File: config.mk
export PLATFORM = asap7
export DESIGN_NAME = rpn_eval
export DESIGN_NICKNAME = d
export VERILOG_FILES = /design/src/rtl/pln_pkg.sv /design/src/rtl/rpn_stack.sv /design/src/rtl/rpn_eval.sv
export SDC_FILE = /design/constraint.sdc
export NUM_CORES = 2
export LEC_CHECK = 0
export ABC_AREA = 0
export BUFFER_PORTS_ARGS = -buffer_cell BUFx2_ASAP7_75t_R
export CORE_AREA = 1 1 37.1 37.3
export CORNER = BC
export DETAILED_ROUTE_END_ITERATION = 10
export DIE_AREA = 0 0 38.1 38.3
export PLACE_DENSITY = 0.79
export SYNTH_ARGS = -nofsm -noshare
export SYNTH_HDL_FRONTEND = slang
export SYNTH_SLANG_ARGS = --single-unit
export TNS_END_PERCENT = 100
File: constraint.sdc
# times in ps, capacitances in fF
create_clock -name CLK -period 1191 [get_ports CLK]
set_input_delay 59.55 -clock CLK [delete_from_list [all_inputs] [get_ports CLK]]
set_output_delay 59.55 -clock CLK [all_outputs]
set_load 2 [all_outputs]
File: src/rtl/pln_pkg.sv
// Shared token, error-code and state definitions for the postfix front end
// (pln_fsm) and the evaluator (rpn_eval).
// Optional feature macro: RPN_DIV_EN makes '/' a legal operator token.
package pln_pkg;

    localparam logic [7:0] TOK_0     = 8'h30;
    localparam logic [7:0] TOK_9     = 8'h39;
    localparam logic [7:0] TOK_PLUS  = 8'h2B;
    localparam logic [7:0] TOK_MINUS = 8'h2D;
    localparam logic [7:0] TOK_STAR  = 8'h2A;
    localparam logic [7:0] TOK_SLASH = 8'h2F;
    localparam logic [7:0] TOK_EQ    = 8'h3D;
    localparam logic [7:0] TOK_SPACE = 8'h20;

    typedef enum logic [2:0] {
        ERR_NONE      = 3'd0,
        ERR_UNDERFLOW = 3'd1,
        ERR_OVERFLOW  = 3'd2,
        ERR_ILLEGAL   = 3'd3,
        ERR_DIV_ZERO  = 3'd4,
        ERR_EQ_COUNT  = 3'd5
    } err_e;

    typedef enum logic [1:0] {
        ACCEPT = 2'd0,
        EXEC   = 2'd1,
        DONE   = 2'd2,
        DRAIN  = 2'd3
    } state_e;

    // ASCII '0'..'9'
    function automatic logic is_digit(input logic [7:0] tok);
        return (tok >= TOK_0) && (tok <= TOK_9);
    endfunction

    // Binary operator tokens; '/' only when division is built in
    function automatic logic is_op(input logic [7:0] tok);
`ifdef RPN_DIV_EN
        return (tok == TOK_PLUS) || (tok == TOK_MINUS) || (tok == TOK_STAR) ||
               (tok == TOK_SLASH);
`else
        return (tok == TOK_PLUS) || (tok == TOK_MINUS) || (tok == TOK_STAR);
`endif
    endfunction

endpackage

File: src/rtl/rpn_stack.sv
// DEPTH x WIDTH LIFO operand stack.
// Ports: push/push_data append an entry; replace/replace_data pops the top and
// overwrites the new top (entry count-2); clear empties the stack; top and
// second are combinational reads of the two uppermost entries; count is the
// number of valid entries. Storage itself is not reset.
module rpn_stack #(
    parameter int unsigned WIDTH = 32,
    parameter int unsigned DEPTH = 16
) (
    input  logic                     clk,
    input  logic                     rst_n,
    input  logic                     push,
    input  logic [WIDTH-1:0]         push_data,
    input  logic                     replace,
    input  logic [WIDTH-1:0]         replace_data,
    input  logic                     clear,
    output logic [WIDTH-1:0]         top,
    output logic [WIDTH-1:0]         second,
    output logic [$clog2(DEPTH):0]   count
);

    localparam int unsigned PTR_W = $clog2(DEPTH);
    localparam int unsigned CNT_W = PTR_W + 1;

    logic [WIDTH-1:0] mem [DEPTH];
    logic [PTR_W-1:0] top_idx;
    logic [PTR_W-1:0] sec_idx;

    // Indices wrap when the stack is shallow; callers only use them when valid
    assign top_idx = PTR_W'(count - CNT_W'(1));
    assign sec_idx = PTR_W'(count - CNT_W'(2));
    assign top     = mem[top_idx];
    assign second  = mem[sec_idx];

    // Storage write port
    always_ff @(posedge clk) begin
        if (push) begin
            mem[count[PTR_W-1:0]] <= push_data;
        end else if (replace) begin
            mem[sec_idx] <= replace_data;
        end
    end

    // Entry counter
    always_ff @(posedge clk or negedge rst_n) begin
        if (!rst_n) begin
            count <= '0;
        end else if (clear) begin
            count <= '0;
        end else if (push) begin
            count <= count + CNT_W'(1);
        end else if (replace) begin
            count <= count - CNT_W'(1);
        end
    end

endmodule

File: src/rtl/rpn_eval.sv
// Postfix (RPN) expression evaluator fed by an ASCII token stream.
// Ports: CLK clock; RST async active-low reset (released through a local
// synchroniser); IN_DAT/IN_VLD/IN_RDY token handshake; RES_DAT/RES_VLD/RES_RDY
// result handshake; ERR_VLD/ERR_CODE one-cycle error report.
// Optional feature macro: RPN_DIV_EN adds signed '/' (truncating toward zero).
module rpn_eval
    import pln_pkg::*;
#(
    parameter int unsigned WIDTH = 32,
    parameter int unsigned DEPTH = 16
) (
    input  logic             CLK,
    input  logic             RST,
    input  logic [7:0]       IN_DAT,
    input  logic             IN_VLD,
    output logic             IN_RDY,
    output logic [WIDTH-1:0] RES_DAT,
    output logic             RES_VLD,
    input  logic             RES_RDY,
    output logic             ERR_VLD,
    output logic [2:0]       ERR_CODE
);

    localparam int unsigned CNT_W = $clog2(DEPTH) + 1;

    logic [1:0]       rst_sync;
    logic             rst_n;
    state_e           state;
    state_e           state_nxt;
    logic             in_rdy;
    logic [7:0]       op;
    logic [WIDTH-1:0] res_dat;
    logic             res_vld;
    logic             err_vld;
    err_e             err_code;
    err_e             err_c;
    logic             accept_c;
    logic             push_c;
    logic             replace_c;
    logic             clear_c;
    logic             op_load_c;
    logic             load_res_c;
    logic             div_zero_c;
    logic [WIDTH-1:0] top;
    logic [WIDTH-1:0] second;
    logic [CNT_W-1:0] count;
    logic [WIDTH-1:0] alu_c;

    // Asynchronous assert, synchronous release
    always_ff @(posedge CLK or negedge RST) begin
        if (!RST) begin
            rst_sync <= '0;
        end else begin
            rst_sync <= {rst_sync[0], 1'b1};
        end
    end
    assign rst_n = rst_sync[1];

    rpn_stack #(
        .WIDTH (WIDTH),
        .DEPTH (DEPTH)
    ) u_stack (
        .clk          (CLK),
        .rst_n        (rst_n),
        .push         (push_c),
        .push_data    (WIDTH'(IN_DAT - TOK_0)),
        .replace      (replace_c),
        .replace_data (alu_c),
        .clear        (clear_c),
        .top          (top),
        .second       (second),
        .count        (count)
    );

    // Operator datapath: a = second from top, b = top
`ifdef RPN_DIV_EN
    localparam logic [WIDTH-1:0] MIN_VAL = {1'b1, {(WIDTH-1){1'b0}}};
    assign div_zero_c = (op == TOK_SLASH) && (top == '0);
`else
    assign div_zero_c = 1'b0;
`endif

    always_comb begin
        alu_c = '0;
        case (op)
            TOK_PLUS:  alu_c = second + top;
            TOK_MINUS: alu_c = second - top;
            TOK_STAR:  alu_c = second * top;
`ifdef RPN_DIV_EN
            // Most-negative / -1 wraps back to most-negative
            TOK_SLASH: alu_c = ((second == MIN_VAL) && (top == '1)) ? second :
                               WIDTH'($signed(second) / $signed(top));
`endif
            default:   alu_c = '0;
        endcase
    end

    assign accept_c = IN_VLD && in_rdy;

    // Next state, stack control and error decode
    always_comb begin
        state_nxt  = state;
        push_c     = 1'b0;
        replace_c  = 1'b0;
        clear_c    = 1'b0;
        op_load_c  = 1'b0;
        load_res_c = 1'b0;
        err_c      = ERR_NONE;
        case (state)
            ACCEPT: begin
                if (accept_c) begin
                    if (is_digit(IN_DAT)) begin
                        if (count == CNT_W'(DEPTH)) err_c = ERR_OVERFLOW;
                        else                        push_c = 1'b1;
                    end else if (is_op(IN_DAT)) begin
                        if (count < CNT_W'(2)) begin
                            err_c = ERR_UNDERFLOW;
                        end else begin
                            op_load_c = 1'b1;
                            state_nxt = EXEC;
                        end
                    end else if (IN_DAT == TOK_EQ) begin
                        if (count == CNT_W'(1)) begin
                            load_res_c = 1'b1;
                            state_nxt  = DONE;
                        end else begin
                            err_c = ERR_EQ_COUNT;
                        end
                    end else if (IN_DAT != TOK_SPACE) begin
                        err_c = ERR_ILLEGAL;
                    end
                    // An error on '=' already ends the expression
                    if (err_c != ERR_NONE) begin
                        clear_c   = 1'b1;
                        state_nxt = (IN_DAT == TOK_EQ) ? ACCEPT : DRAIN;
                    end
                end
            end
            EXEC: begin
                if (div_zero_c) begin
                    err_c     = ERR_DIV_ZERO;
                    clear_c   = 1'b1;
                    state_nxt = DRAIN;
                end else begin
                    replace_c = 1'b1;
                    state_nxt = ACCEPT;
                end
            end
            DONE: begin
                if (RES_RDY) begin
                    clear_c   = 1'b1;
                    state_nxt = ACCEPT;
                end
            end
            DRAIN: begin
                if (accept_c && (IN_DAT == TOK_EQ)) state_nxt = ACCEPT;
            end
            default: state_nxt = ACCEPT;
        endcase
    end

    // State and registered outputs
    always_ff @(posedge CLK or negedge rst_n) begin
        if (!rst_n) begin
            state    <= ACCEPT;
            in_rdy   <= 1'b0;
            op       <= '0;
            res_dat  <= '0;
            res_vld  <= 1'b0;
            err_vld  <= 1'b0;
            err_code <= ERR_NONE;
        end else begin
            state    <= state_nxt;
            in_rdy   <= (state_nxt == ACCEPT) || (state_nxt == DRAIN);
            err_vld  <= (err_c != ERR_NONE);
            err_code <= err_c;
            if (op_load_c) op <= IN_DAT;
            if (load_res_c) begin
                res_dat <= top;
                res_vld <= 1'b1;
            end else if ((state == DONE) && RES_RDY) begin
                res_vld <= 1'b0;
            end
        end
    end

    assign IN_RDY   = in_rdy;
    assign RES_DAT  = res_dat;
    assign RES_VLD  = res_vld;
    assign ERR_VLD  = err_vld;
    assign ERR_CODE = err_code;

endmodule

Word-level counts from Yosys, hierarchy flattened

Memory sizes are Yosys's and may differ from the RTL's.
Index checks and enable logic that the tools add are counted.

Memories kept: 1
Input bits: 12
Flip-flop bits (word level): 55
Output and inout bits: 38
Bits in writable memories: 512
Word-level logic and storage cells: 104

Memories:

| memory      | words | bits a word | read ports | clocked after Yosys merged registers in | write ports | line            | source |
|---|---|---|---|---|---|---|---|
| u_stack.mem | 16    | 32          | 2          | 0                                       | 1           | rpn_stack.sv:25 | `logic [WIDTH-1:0] mem [DEPTH];` |

Muxes and demuxes: 56
Add/subtract/negate cells: 6
Order comparisons: 3
Eq/ne operators: 14
Multipliers: 1
Reductions and logical operators: 14

Operators with widths:

| kind                | count |
|---|---|
| $pmux 32 s3         | 1 |
| $eq 8x6->1 const B  | 7 |
| $add 32x32->32      | 1 |
| $mul 32x32->32      | 1 |
| $mux 32             | 1 |
| $reduce_or 32->1    | 1 |
| $sub 32x32->32      | 1 |
| $mux 1              | 28 |
| $mux 2              | 12 |
| $mux 3              | 8 |
| $mux 5              | 3 |
| $reduce_bool 3->1   | 3 |
| $sub 8x6->9 const B | 1 |
| $ge 8x6->1 const B  | 1 |
| $le 8x6->1 const B  | 1 |
| $ne 8x6->1 const B  | 1 |
| $pmux 2 s4          | 1 |
| $eq 2x2->1 const B  | 3 |
| $add 5x1->5 const B | 1 |
| $eq 5x1->1 const B  | 1 |
| $eq 5x5->1 const B  | 1 |
| $lt 5x2->1 const B  | 1 |
| $sub 5x1->5 const B | 1 |
| $logic_and 1x1->1   | 4 |
| other kinds (7)     | 10 |

Logic depth before layout (Yosys ltp)

Depth in word-level cells: 13
Depth in mapped cells: 53
Depth with buffers taken out: 42

By module

Synthesis repeated with hierarchy kept, for this count alone.

Cells, all modules: 6379
Area, all modules: 743.157 um^2

Modules (own cells, without submodules):

| module    | cells each | seq. area each (um^2) | instances | area an instance (um^2) |
|---|---|---|---|---|
| rpn_stack | 3564       | 151.195               | 1         | 437.867 |
| rpn_eval  | 2815       | 18.954                | 1         | 305.291 |

Least setup slack after synthesis

No wires, ideal clock.

Path kind: flip-flop to flip-flop
From: register u_stack.count[0]
To: memory u_stack.mem[10][30]
Data required time: 1175.9 ps
Path slack: -36.9 ps
Library setup time: 15.1 ps
Arrival: 1212.8 ps
Period minus slack after synthesis: 1227.9 ps
Buffers on the path: 12
Stages on the path, launching flop included: 51
Path through: DFFASRHQNx1 > BUFx6f > BUFx6f > BUFx3 > BUFx3 > BUFx4f > BUFx3 > BUFx2 > BUFx2 > BUFx3 > OA211x2 > OR3x1 > AO32x1 > BUFx2 > BUFx2 > NAND2x1 > FAx1 > FAx1 > (+15 left out) > MAJx2 > OA221x2 > OA222x2 > OA222x2 > OA21x2 > MAJx2 > MAJx2 > OR3x1 > OA211x2 > MAJx2 > MAJx2 > OA21x2 > MAJx2 > MAJx2 > XNOR2x2 > AO221x1 > BUFx2 > OA21x2

Cells in the longest elaborated chain, start to end: 9
Elaborated cells between the ends (all ways): 20
Classes of those cells: 4 x add/sub; 1 x mul; 1 x eq/ne; 12 x mux; 1 x reduce/logical; 1 x memory

Ends and longest elaborated chain:

| element                                               | line            | source |
|---|---|---|
| from (decl)                                           | rpn_stack.sv:19 | `output logic [$clog2(DEPTH):0] count` |
| from (signal assigned)                                | rpn_stack.sv:51 | `count <= count + CNT_W'(1);` |
| from (signal assigned)                                | rpn_stack.sv:53 | `count <= count - CNT_W'(1);` |
| branches (longest 9 deep; another with $mem_v2 16x32) | -               |  |
| to (decl)                                             | rpn_stack.sv:25 |  |

Parallel ways; which one is timed is not known.

Worst setup path after layout

From: register u_stack.count[0]
To: memory u_stack.mem[14][31]

The elaborated chain is that of the path after synthesis.

==> flow_metrics.tcl <==
set metrics [dict create \
    status "completed" \
    slew_violations 0 \
    critPathMaxFanout 97 \
    first_pass_iters 5 \
    finalClockSkew_ps 10.5 \
    whs_endpoint "op[0]" \
    synth_seq_cells 567 \
    dr_total_vias 55812 \
    n_antenna_cell 0 \
    crit_path_start_kind "flop" \
    drt-total-wl_mm 19.0 \
    holdCritStartpoint "IN_DAT[0]" \
    syn-instance-count 6468 \
    drv_cap 0 \
    rr_endpoint "u_stack.mem[14][31]" \
    overflow 0 \
    ys_warn_count 1 \
    crit_required_ps 1262 \
    final_cell_mix "INVx1 (945), NAND2x1 (888), OA21x2 (654)" \
    maxSlewHeadroom 0.0649 \
    worst_slack_ps 1.64 \
    placed_area_um2 739 \
    ys_seq_area_frac 0.227 \
    dieHeight_um 38.3 \
    crit_type "flop to flop" \
    viasPerCell 8.43 \
    gp_congestion 0.619 \
    hold_class "primary input to flop" \
    grt_pass1_wl_mm 28.1 \
    fp.dieW_um 38.1 \
    r2r_cells 35 \
    cts_buffer_depth 3 \
    hold_depth 3 \
    setup_viol 0 \
    crit_top_cell "XNOR2x2" \
    dieArea_mm2 0.00146 \
    critical-path-max-stage-delay_ps 64 \
    design_area_um2 759 \
    fillCellCount 6532 \
    core-area_mm2 0.00131 \
    fin_util 0.582 \
    finalHoldViolCount 0 \
    synth_cell_types 54 \
    cts-root-buf "BUFx8" \
    cts.htree.levels 2 \
    io_pins 50 \
    max_freq_ghz 0.841 \
    post-place-ws_ps 6.42 \
    critical_path_buf_inv_count 7 \
    rows 134 \
    layout_commonest_cell "INVx1" \
    syn_area_um2 748 \
    drcViolationCount 0 \
    initial_utilization 0.573 \
    end_kind "flop" \
    hold_slack_ps 11.8 \
    wl_per_cell_um 2.86 \
    cts.sinks 567 \
    fin_crit_ps 1189 \
    detailed_place_hpwl_mm 13.0 \
    worst-r2r-setup-slack_ps 2 \
    drive_above_1_share 0.366 \
    cts_made_buffers 34 \
    r2r_start "u_stack.count[0]" \
    tightest_slew_ps 299 \
    grt_pass1_vias 49760 \
    syn_to_final_growth_pct 1.45 \
    arrival_ps 1260 \
    cts_tree "done" \
    cp.depth 35 \
    ant_nets 0 \
    cts.reportedPaths.clkPinSlew_ps 15 \
    drt_iter0_drc 1644 \
    period_share 0.999 \
    port_buffers 49 \
    clkLatencyLatePin_ps 81 \
    grt_usage 0.153 \
    path_delay_family "adder cells" \
    nets 6672 \
    postSynthAreaPerCell_um2 0.116 \
    grt_max_degree 116 \
    slowest_stage "FAx1" \
]
-- cells by family after synthesis --
group                    share of synthesized area
adder cells (fa/ha/maj)                      0.118
XOR/XNOR                                    0.0680
AO/OA/AOI/OAI                                0.235
buffers and inverters                        0.108
flip-flops                                   0.227
other                                    0.0000585
AND/OR/NAND/NOR                              0.243
-- synthesized netlist by cell type (all sizes together) --
| master | instances | area (um2) |
|---|---|---|
| XOR2 | 89 | 14.3 |
| TIEHI | 1 | 0.0437 |
| AOI21 | 30 | 3.50 |
| OR4 | 43 | 4.39 |
| OAI22 | 14 | 2.04 |
| NOR3 | 6 | 0.962 |
| AO32 | 35 | 4.10 |
| OA21 | 654 | 66.7 |
| NOR2 | 181 | 16.0 |
| AND3 | 111 | 9.83 |
| OA211 | 337 | 39.3 |
| OA222 | 8 | 1.40 |
| AND2 | 522 | 45.7 |
| AND4 | 16 | 1.63 |
| OA221 | 5 | 1.17 |
| FA | 399 | 81.4 |
| AO222 | 4 | 0.700 |
| MAJ | 55 | 7.22 |
| NAND3 | 5 | 0.802 |
| INV | 949 | 41.6 |
| OR3 | 176 | 15.4 |
| AOI221 | 7 | 1.43 |
| AOI22 | 6 | 0.875 |
| AO211 | 2 | 0.467 |
| OR2 | 73 | 6.39 |
| NAND2 | 893 | 78.2 |
| OA31 | 4 | 0.875 |
| DFFASRHQN | 55 | 20.8 |
| DFFHQN | 512 | 149 |
| AOI211 | 11 | 1.92 |
| OA33 | 3 | 0.437 |
| AO22 | 30 | 3.94 |
| XNOR2 | 228 | 36.6 |
| AO221 | 61 | 8.89 |
| BUF | 515 | 39.6 |
| OR5 | 12 | 1.40 |
| AO21 | 352 | 30.8 |
| AND5 | 7 | 0.816 |
| OAI21 | 36 | 4.20 |
| OA22 | 21 | 3.06 |
-- through the flow --
| stage | instances | setup TNS [ps] |
|---|---|---|
| 3_5_place_dp | 6535 | 0 |
| 3_3_place_gp | 6535 | 0 |
| 5_1_grt | 6622 | -79.5 |
| 2_1_floorplan | 6523 | 0 |
| 6_report | 6622 | 0 |
| 4_1_cts | 6603 | 0 |
-- registers in the layout (all words and copies together), names as in the netlist --
signal and cells:
RES_DAT 32, ERR_CODE 3, ERR_VLD 1, IN_RDY 1, RES_VLD 1, u_stack.count 5, rst_sync 2, u_stack.mem 512
state 2, op 8
-- worst max path at each step --
stage	from	end	slack [ps]
3_3_place_gp	u_stack.count[1]	u_stack.mem[1][31]	12
3_5_place_dp	u_stack.count[2]	u_stack.mem[1][31]	6
4_1_cts	u_stack.count[1]	u_stack.mem[15][31]	6
5_1_grt	u_stack.count[2]	u_stack.mem[6][30]	-5
2_1_floorplan	u_stack.count[0]	u_stack.mem[10][30]	1
6_report	u_stack.count[0]	u_stack.mem[14][31]	2
-- per-layer routing --
| layer | share of wire | up-vias | routed length, um | global-route usage |
|---|---|---|---|---|
| M7 | 0 | - | 0 | 0 |
| M6 | 0.00032 | 0 | 6 | 0 |
| M5 | 0.021 | 6 | 402 | 0.0215 |
| M4 | 0.17 | 385 | 3200 | 0.0479 |
| M3 | 0.50 | 4917 | 9560 | 0.324 |
| M2 | 0.31 | 30974 | 5800 | 0.349 |
| M1 | - | 19530 | - | - |
-- worst register-to-register path: cells and delay by family (launching register included) --
family                     cells  stage delay [ps]
DFF                            1               58
xor gates and xnor gates      11              274
and+or+nand+nor                3               65
adders and majority gates      7              281
buffers and inverters          7              198
AOI/OAI and AO/OA              7              305
-- repair_timing --
item,4_1_cts,5_1_grt
cloned,0,1
endpoints found under the setup margin,15,80
pin swaps,1,15
hold endpoints to repair,3,0
hold buffers,5,0
resized for setup,0,9
setup buffers,2,18
-- cell type report --
cell class / count / area, um2 / share of cell area
Clock buffer: 47 / 14.1 / 0.0186
Clock inverter: 14 / 3.81 / 0.00501
Inverter: 949 / 41.6 / 0.0548
Multi-Input combinational cell: 4437 / 498 / 0.656
Sequential cell: 567 / 170 / 0.224
Tap cell: 336 / 9.80 / 0.0129
Tie cell: 56 / 2.45 / 0.00323
Timing Repair Buffer: 216 / 19.5 / 0.0257
Power is left out: the tool's default activity adds up to more than one toggle a clock period on the data nets, which glitch-free logic cannot reach.
